## src/rtl/rf_pkg.sv

```systemverilog
// rf_pkg: shared register-file write constants and command type
package rf_pkg;
  localparam int RF_AW = 5;
  localparam int RF_DW = 32;
  localparam int RF_ZERO_REG = 0;
  typedef struct packed {
    logic [RF_AW-1:0] addr;
    logic [RF_DW-1:0] data;
  } wr_cmd_t;
endpackage

```

## src/rtl/rr_pick.sv

```systemverilog
// rr_pick: round-robin priority picker, first valid at or after the pointer
module rr_pick #(
  parameter int NREQ = 4,
  localparam int PW = (NREQ > 1) ? $clog2(NREQ) : 1
) (
  input  logic [NREQ-1:0] i_valid,
  input  logic [PW-1:0]   i_ptr,
  output logic [PW-1:0]   o_idx,
  output logic            o_found
);
  function automatic logic [PW-1:0] wrap(input int v);
    return PW'(v % NREQ);
  endfunction
  // walk the rotated window backwards so the entry closest to the pointer wins
  always_comb begin
    o_idx = '0;
    o_found = 1'b0;
    for (int k = NREQ - 1; k >= 0; k--)
      if (i_valid[wrap(int'(i_ptr) + k)]) begin
        o_idx = wrap(int'(i_ptr) + k);
        o_found = 1'b1;
      end
  end
endmodule

```

## src/rtl/regfile_write_arbiter.sv

```systemverilog
// regfile_write_arbiter: round-robin sharing of the register file write port
module regfile_write_arbiter
  import rf_pkg::*;
#(
  parameter int NREQ = 4,
  parameter int AW = RF_AW,
  parameter int DW = RF_DW
) (
  input  logic                 Clk,
  input  logic                 Reset,
  input  logic [NREQ-1:0]      ReqValid,
  input  logic [NREQ*AW-1:0]   ReqRW,
  input  logic [NREQ*DW-1:0]   ReqBusW,
  output logic [NREQ-1:0]      ReqReady,
  input  logic                 Hold,
  output logic [AW-1:0]        RW,
  output logic [DW-1:0]        BusW,
  output logic                 RegWr,
  output logic [(2**AW)-1:0]   Pending
);
  localparam int PW = (NREQ > 1) ? $clog2(NREQ) : 1;
  localparam int NP = 2 ** AW;
  logic [PW-1:0] r_ptr, w_win, w_ptr_nxt;
  logic          w_found, w_xfer;
  logic [AW-1:0] w_rw_a [NREQ];
  logic [DW-1:0] w_dw_a [NREQ];
  logic [AW-1:0] w_rw, r_rw;
  logic [DW-1:0] w_dw, r_busw;
  logic          r_regwr;
  for (genvar i = 0; i < NREQ; i++) begin : g_slice
    assign w_rw_a[i] = ReqRW[i*AW +: AW];
    assign w_dw_a[i] = ReqBusW[i*DW +: DW];
  end
  rr_pick #(.NREQ(NREQ)) u_pick (
    .i_valid(ReqValid),
    .i_ptr  (r_ptr),
    .o_idx  (w_win),
    .o_found(w_found)
  );
  assign w_xfer    = w_found && !Hold && !Reset;
  assign ReqReady  = w_xfer ? NREQ'(1) << w_win : '0;
  assign w_rw      = w_rw_a[w_win];
  assign w_dw      = w_dw_a[w_win];
  assign w_ptr_nxt = (w_win == PW'(NREQ - 1)) ? '0 : w_win + 1'b1;
  assign RW        = r_rw;
  assign BusW      = r_busw;
  assign RegWr     = r_regwr;
  assign Pending   = r_regwr ? NP'(1) << r_rw : '0;
  // pointer and output stage; register 0 writes complete the handshake but never assert RegWr
  always_ff @(posedge Clk or posedge Reset)
    if (Reset) begin
      r_ptr   <= '0;
      r_rw    <= '0;
      r_busw  <= '0;
      r_regwr <= 1'b0;
    end else begin
      r_regwr <= w_xfer && (w_rw != AW'(RF_ZERO_REG));
      if (w_xfer) begin
        r_ptr  <= w_ptr_nxt;
        r_rw   <= w_rw;
        r_busw <= w_dw;
      end
    end
endmodule
```

## config.mk

```make
export PLATFORM = asap7
export DESIGN_NAME = regfile_write_arbiter
export DESIGN_NICKNAME = d
export VERILOG_FILES = /design/src/rtl/rf_pkg.sv /design/src/rtl/rr_pick.sv /design/src/rtl/regfile_write_arbiter.sv
export SDC_FILE = /design/constraint.sdc
export NUM_CORES = 1
export LEC_CHECK = 0
export BUFFER_PORTS_ARGS = -buffer_cell BUFx2_ASAP7_75t_R
export CORE_ASPECT_RATIO = 1.2
export CORE_MARGIN = 1.2
export CORE_UTILIZATION = 46
export CORNER = WC
export CTS_CLUSTER_SIZE = 8
export DETAILED_ROUTE_END_ITERATION = 12
export HOLD_SLACK_MARGIN = 12.0
export PLACE_DENSITY = 0.84
export SLEW_MARGIN = 20
export SYNTH_ARGS = -nofsm -noshare
export SYNTH_HDL_FRONTEND = slang
export SYNTH_SLANG_ARGS = --single-unit
```

## constraint.sdc

```tcl
# times in ps, capacitances in fF
create_clock -name Clk -period 679 [get_ports Clk]
set_input_delay 67.9 -clock Clk [delete_from_list [all_inputs] [get_ports Clk]]
set_output_delay 67.9 -clock Clk [all_outputs]
set_load 1 [all_outputs]
```

Word-level counts from Yosys, hierarchy flattened
Cells that the tools add are included.
{"block": "word_totals", "ramBits": 0, "ff_bits": 40, "romBits": 0, "mem_count": 0, "latchBits": 0, "input_bits": 155}
{"block": "classes", "eq_ne": 1, "order_cmp": 5, "n_div": 0, "n_addsub": 4, "multipliers": 0, "n_bitwise": 1, "n_shift": 2, "mux": 25, "n_reduce_logical": 6}
{"cell": "32-bit 2-to-1 mux", "n": 3}
{"cell": "32-bit binary-select mux with 2-bit select", "n": 1}
{"cell": "1-bit by 5-bit left shift with 32-bit output, first input constant", "n": 1}
{"cell": "2-bit by 3-bit < comparator with 1-bit output, second input constant", "n": 4}
{"cell": "5-bit binary-select mux with 2-bit select", "n": 1}
{"cell": "2-bit 2-to-1 mux", "n": 5}
{"cell": "5-bit 2-to-1 mux", "n": 2}
{"cell": "1-bit binary-select mux with 2-bit select", "n": 4}
{"cell": "1-bit 2-to-1 mux", "n": 8}
{"cell": "5-bit nonzero test", "n": 1}
{"cell": "2-bit by 1-bit adder with 2-bit output, second input constant", "n": 2}
{"cell": "2-bit adder, second input constant", "n": 2}
{"cell": "4-bit 2-to-1 mux", "n": 1}
{"cell": "1-bit by 2-bit left shift with 4-bit output, first input constant", "n": 1}
{"cell": "3-bit >= comparator, second input constant", "n": 1}
{"cell": "1-bit logical AND", "n": 3}
{"cell": "2-bit inverter with 3-bit output", "n": 1}
{"cell": "2-bit == test, second input constant", "n": 1}
{"cell": "1-bit logical NOT", "n": 2}

Depth between registers and ports, before layout
Gate-level depths: netlist of the first run.
{"block": "logic_depth", "depth_word": 13, "mapped_depth": 8, "ltp_nobuf": 6}

Modules after synthesis
From an unflattened synthesis of the first run, not the netlist that was laid out.
{"block": "unflattened", "cells_unflattened": 492, "area_unflattened_um2": 53.465}
{"mod": "regfile_write_arbiter", "cells_per_inst": 477, "area_per_inst_um2": 52.036, "seq_area_each_um2": 15.163, "instances": 1}
{"mod": "rr_pick", "cells_per_inst": 15, "area_per_inst_um2": 1.429, "seq_area_each_um2": 0.000, "instances": 1}

Worst setup path after synthesis of the first run
OpenSTA, ideal clock, no wires.
{"block": "synth_timing", "kind": "input port to output port", "start": "input port Reset", "end": "output port ReqReady[0]", "cell_stages": 5, "required_time_ps": 611.1, "n_path_buf": 2, "t_arrival_ps": 500.2, "slack_ps": 110.9, "cell_sequence": "INVx1 AND3x1 BUFx2 BUFx2 AND3x1"}
{"block": "synth_between", "elab_chain_cells": 3}
{"item": "start, declared", "line_no": "regfile_write_arbiter.sv:10", "rtl": "input logic Reset,"}
{"item": "1-bit logical NOT (no source line)"}
{"item": "1-bit logical AND", "line_no": "regfile_write_arbiter.sv:40", "rtl": "assign w_xfer = w_found && !Hold && !Reset;"}
{"item": "4-bit 2-to-1 mux", "line_no": "regfile_write_arbiter.sv:41", "rtl": "assign ReqReady = w_xfer ? NREQ'(1) << w_win : '0;"}
{"item": "end, declared", "line_no": "regfile_write_arbiter.sv:14", "rtl": "output logic [NREQ-1:0] ReqReady,"}
Every way passes these cells.

Worst setup path after layout of the first run
{"block": "layout_timing", "start": "register r_ptr[1]", "end": "output port ReqReady[3]"}
{"block": "layout_between", "elab_chain_cells": 10, "word_cells_on_any_way": 23}
{"item": "start, declared", "line_no": "regfile_write_arbiter.sv:23", "rtl": "logic [PW-1:0] r_ptr, w_win, w_ptr_nxt;"}
{"item": "start signal, assigned", "line_no": "regfile_write_arbiter.sv:59", "rtl": "r_ptr <= w_ptr_nxt;"}
{"item": "2-bit adder", "line_no": "rr_pick.sv:19, rr_pick.sv:20"}
{"item": "1-bit binary-select mux with 2-bit select", "line_no": "rr_pick.sv:19", "rtl": "if (i_valid[wrap(int'(i_ptr) + k)]) begin"}
{"item": "1-bit 2-to-1 mux (not written as such)", "line_no": "rr_pick.sv:19"}
{"item": "1-bit 2-to-1 mux (4 in a row)", "line_no": "rr_pick.sv:19"}
{"item": "1-bit logical AND (2 in a row)", "line_no": "regfile_write_arbiter.sv:40"}
{"item": "4-bit 2-to-1 mux (*)", "line_no": "regfile_write_arbiter.sv:41"}
Every way passes the cells marked *; elsewhere a longest branch is shown, timed or not. The select of a mux whose other input is x is not followed.

==> results of run 1 <==
cells by family (layout without fill, tap and decap cells):
family	Yosys count	in the layout
AO/OA/AOI/OAI	166	166
other	1	40
AND/OR/NAND/NOR	100	100
buffers and inverters	82	289
flip-flops	40	40
Yosys cell counts:
cell          n  area [um2]
OA21x2        2       0.204
BUFx2        32        2.33
BUFx3         6       0.525
AO222x2      33        5.77
BUFx6f        1       0.146
OA31x2        1       0.219
DFFASRHQNx1  40        15.2
NOR2x1       42        3.67
AND4x1        7       0.714
AO221x2       1       0.160
OA22x2        1       0.146
AO211x2       6        1.40
OR2x2         3       0.262
AND2x2       16        1.40
INVx1        42        1.84
AND3x1       30        2.62
INVx2         1      0.0583
AOI211x1      1       0.175
OA211x2      41        4.78
AO22x1        1       0.131
NAND2x1       1      0.0875
AOI21x1       2       0.233
TIEHIx1       1      0.0437
OAI21x1       5       0.583
OR4x1         1       0.102
AO21x1       72        6.30
worst min-delay path by stage:
stage               end  slack [ps]  cells past startpoint
3_5_place_dp   r_ptr[1]         105                      1
3_3_place_gp   r_ptr[1]         101                      1
4_1_cts        BusW[27]          49                      3
6_report       BusW[27]          50                      3
2_1_floorplan  r_ptr[1]          98                      1
5_1_grt        BusW[29]          48                      3
flip-flops by register name, summed over array words and instances (netlist names):
register,cells
BusW,32
RW,5
RegWr,1
r_ptr,2
metrics by stage:
step | instances | setup slack (ps) | cell area, um2
3_3_place_gp | 709 | 136 | 67.6
3_5_place_dp | 709 | 122 | 67.6
2_1_floorplan | 428 | 111 | 50.8
4_1_cts | 717 | 61.8 | 68.4
6_report | 717 | 57.9 | 68.4
5_1_grt | 717 | 40.9 | 68.4
final cells by class:
type | count | area, um2
Fill cell | 599 | 35.0
Multi-Input combinational cell | 266 | 29.0
Timing Repair Buffer | 238 | 17.4
Sequential cell | 40 | 15.2
Tap cell | 82 | 2.39
Inverter | 43 | 1.91
Tie cell | 40 | 1.75
Clock buffer | 7 | 0.758
Clock inverter | 1 | 0.0875
routing by layer:
metal / routed length, um / vias up
M1: - / 1897
M3: 736 / 500
M5: 160 / 0
M2: 482 / 2562
M7: 0 / -
M6: 0 / 0
M4: 212 / 158
worst max-delay path: stages, from the launching register on:
cell         delay (ps)
DFFASRHQNx1         120
OAI21x1              28
AO221x2              97
OAI21x1              30
BUFx2               101
AND3x1               57
BUFx2                31
power by group:
part | switching (W) | internal (W)
sequential | 0.0000224 | 0.0000777
combinational | 0.0000956 | 0.000110
clock | 0.0000178 | 0.0000160
==> summary.txt, run 1 <==
STA
  • Period minus WS final: 621 ps
  • Fmax: approximately 1600 MHz
  • Setup repair after global routing missed its margin: no
  • Final Slew Violations: 0
  • Measured slew at the worst slew-check pin: around 210 ps
  • Period utilization: 0.915
  • Setup Viol. Count Final: 0
  • Hold Violations, Final: 0
  • Setup_tns: 0 ps
  • WHS: roughly 50 ps
  • Clk_skew: between 4 and 5 ps
  • Worst slew margin: 0.339

Floorplan
  • Cell Rows: 41
  • Die W: ~12 um
  • Initial Util: 0.475
  • I/O Pins: 229
  • Die Y: around 14 um
  • Die ar.: 162 um2
  • Core ar.: around 100 um2

CTS
  • Clock transition at path regs: 36 ps
  • Clock Tree Root: BUFx4
  • Hold Buf Count CTS: 0
  • CTS tree: built
  • Max clock buf depth: 2
  • Post-CTS Setup Inserts: 0
  • Clock latency on the worst-skew pair: 79 ps
  • Num CTS Buffers: 5
  • Post-cts sizing count: 0
  • Htree depth: 2
  • Clk sinks: 40

Power and ir drop
  • Power Density: approximately 5000 nW/um2
  • Leakage Power: a little over 700 nW
  • Total Power: 0.000340 W
  • Maximum vdd drop: 1820 uV

Worst setup path
  • Critical path origin: r_ptr[1]
  • R2R Path End: RegWr
  • End of the critical path: ReqReady[3]
  • Reg2Reg Depth: 7
  • Crit path launch type: flip-flop
  • Setup Crit Path Kind: flip-flop to primary output
  • Critical Path RT: 611 ps
  • Worst R2R Setup Slack: 116 ps
  • Critical R2R Launch: r_ptr[1]
  • Worst Setup End Kind: primary output
  • Crit path DAT: between 500 and 600 ps
  • Worst Path Max Fanout: 28

Placed design
  • Hpwl dp: ~1300 um
  • Port buffer count: 228
  • RePlAce Congestion: roughly 0.6

Synth
  • Yosys cell types: 26
  • Yosys reg bits: 40
  • Xor and xnor area share after synthesis: 0
  • Mean Syn Cell Area: 0.126 um2
  • Seq/Total Area, Yosys: 0.309
  • Synthesis Warnings: 1
  • Simple logic cell fraction of the synthesized area: 0.181
  • Adder-cell share of the synthesized area: 0
  • Post-Syn Area: about 49 um2
  • Post-Syn Instances: 389
  • Post-synthesis compound-gate area fraction: 0.410
  • Largest family of logic cells by synthesized area: compound AO/OA/AOI/OAI gates

Finish
  • Fraction of layout cells with a size suffix above 1: 0.557
  • Most common cell after layout, fill and taps aside: BUFx2
  • Final #Nets: slightly below 800
  • Antenna diodes: 0
  • Most frequent cells in the layout: BUFx2, AO21x1, NOR2x1, INVx1, OA211x2
  • Fin util: 0.662
  • Synth-to-Final Area Change: 39.5%

Global route
  • M3 usage: 0.225
  • Largest net degree at the start of global routing: 41
  • M2 global-route usage: 0.226
  • GRT Util Overall: 0.114
  • M4 usage: 0.0435
  • GRT Residual Overflow: 0
  • Vias in the first global route: between 4000 and 5000
  • First-pass GRT wire length: between 2000 and 2500 um
  • GR peak layer: M2

Run status
  • Status: completed

Drt
  • Vias: between 5000 and 6000
  • Routed vias/inst: about 7.1
  • Final wirelength: ~1600 um
  • Per-cell routed wire length: roughly 2.2 um
  • DRC Markers: 0
  • Post-DRT Antenna Nets: 0
  • Drt first-iter violations: around 120
  • First drt pass iteration count: 4

Run
  • Max cap viols: 0

Min path
  • Min-delay src: ReqBusW[27]
  • Hold/Removal Path Class: input pin to flip-flop
No activity file was read; power rests on OpenSTA's default activity.
==> run 2: changes to the inputs <==
- CORE_UTILIZATION: 46 -> 50
- GPL_ROUTABILITY_DRIVEN: default -> 0
- PLACE_DENSITY: 0.84 -> 0.9
- clock period: 679 -> 790 ps (I/O delays scaled with it)
==> summary.txt, run 2 (same netlist as run 1, synthesis figures left out) <==
Floorplan
  • Die W: between 10 and 15 um
  • Initial Util: 0.520
  • Die ar.: 152 um2
  • Core ar.: about 94 um2
  • Die Y: between 10 and 15 um
  • I/O Pins: approximately 230
  • Cell Rows: 39

Drt
  • Per-cell routed wire length: about 2.3 um
  • Vias: 5229
  • WL M3: slightly above 700 um
  • Routed vias/inst: between 7 and 8
  • WL M4: ~220 um
  • Drt first-iter violations: 232
  • Post-DRT Antenna Nets: 0
  • Wl on M2: 475 um
  • DRC Markers: 0
  • First drt pass iteration count: 4
  • Final wirelength: about 1600 um

CTS
  • Num CTS Buffers: 5
  • Clock Tree Root: BUFx2
  • Post-cts sizing count: 0
  • Clk sinks: 40
  • CTS tree: built
  • Clock latency on the worst-skew pair: about 80 ps
  • Htree depth: 2
  • Hold Buf Count CTS: 1
  • Post-CTS Setup Inserts: 0
  • Clock transition at path regs: 58 ps
  • Max clock buf depth: 2

STA
  • Setup Viol. Count Final: 0
  • Clk_skew: between 7 and 8 ps
  • Worst slew margin: 0.329
  • Hold Violations, Final: 0
  • Final Slew Violations: 0
  • Fmax: 1380 MHz
  • Measured slew at the worst slew-check pin: approximately 210 ps
  • Setup repair after global routing missed its margin: no
  • Period minus WS final: around 720 ps
  • Setup_tns: 0 ps
  • Period utilization: 0.914

Min path
  • Hold/Removal Path Class: input pin to async pin

Worst setup path
  • Worst R2R Setup Slack: 146 ps
  • Reg2Reg Depth: 7
  • Crit path launch type: flip-flop
  • R2R Path End: RegWr
  • Worst Setup End Kind: primary output
  • Setup Crit Path Kind: flip-flop to primary output
  • Worst Path Max Fanout: 42
  • Critical Path RT: 711 ps
  • Crit path DAT: ~640 ps
  • Critical R2R Launch: r_ptr[1]

Finish
  • Most common cell after layout, fill and taps aside: BUFx2
  • Final #Nets: around 800
  • Max reg flops: 32
  • Most frequent cells in the layout: BUFx2, AO21x1, NOR2x1, INVx1, OA211x2
  • Fraction of layout cells with a size suffix above 1: 0.560
  • Antenna diodes: 0
  • Fin util: 0.730
  • Fill cell count: about 520
  • Synth-to-Final Area Change: 40.4%

Power and ir drop
  • Leakage Power: 733 nW
  • Power Density: 4220 nW/um2
  • Total Power: between 0.0002 and 0.0003 W
  • Maximum vdd drop: roughly 1300 uV

Global route
  • GRT Util Overall: 0.125
  • Vias in the first global route: between 5000 and 6000
  • Largest net degree at the start of global routing: 43
  • GRT Residual Overflow: 0
  • First-pass GRT wire length: 2490 um

Placed design
  • Hpwl dp: approximately 1300 um
  • Port buffer count: ~230

Run
  • Max cap viols: 0

Run status
  • Status: completed
[run 2: final cells by class]
type / count / area, um2 / area share
flip-flops and latches: 40 / 15.2 / 0.220
clock buffers: 7 / 0.642 / 0.00931
well taps: 78 / 2.27 / 0.0330
repair buffers: 242 / 18.1 / 0.263
multi-input cells: 266 / 29.0 / 0.421
clock inverters: 1 / 0.0729 / 0.00106
inverters: 43 / 1.91 / 0.0277
tie cells: 40 / 1.75 / 0.0254
[run 2: per-stage QoR]
stage | cell area (um2) | hold slack, ps | instances | setup WS [ps]
final | 68.9 | 22.3 | 717 | 67.6
after global routing | 68.9 | 15.8 | 717 | 43.3
after floorplan | 50.8 | 98.3 | 428 | 200
after global placement | 67.4 | 94.8 | 703 | 179
after detailed placement | 67.7 | 95.5 | 706 | 160
after CTS | 68.5 | 21.5 | 715 | 74.5
[run 2: worst max-delay path by stage]
stage               cells after the start     start          end  slack, ps
detailed placement                      7  r_ptr[1]        RegWr        160
global placement                        7  r_ptr[1]        RegWr        179
CTS                                     6  r_ptr[1]  ReqReady[3]         74
finish                                  5  r_ptr[0]  ReqReady[3]         68
floorplan                               5     Reset  ReqReady[0]        200
global route                            5  r_ptr[0]  ReqReady[3]         43
[run 2: where the power goes]
| part | total [W] | internal, W | switching [W] |
|---|---|---|---|
| sequential | 0.0000862 | 0.0000666 | 0.0000195 |
| clock | 0.0000265 | 0.0000106 | 0.0000159 |
| combinational | 0.000178 | 0.0000955 | 0.0000820 |
[run 2: per-layer routing]
| layer | vias up | share of wire | global-route usage |
|---|---|---|---|
| M1 | 1905 | - | - |
| M2 | 2616 | 0.29 | 0.249 |
| M3 | 541 | 0.44 | 0.228 |
| M4 | 167 | 0.14 | 0.0458 |
| M5 | 0 | 0.13 | 0.102 |
| M6 | 0 | 0 | 0 |
| M7 | - | 0 | 0 |
[run 2: worst max-delay path, stage by stage (launching register included)]
cell	delay, ps
DFFASRHQNx1	120
AO221x2	144
OAI21x1	128
BUFx2	95
AND3x1	40
BUFx2	30
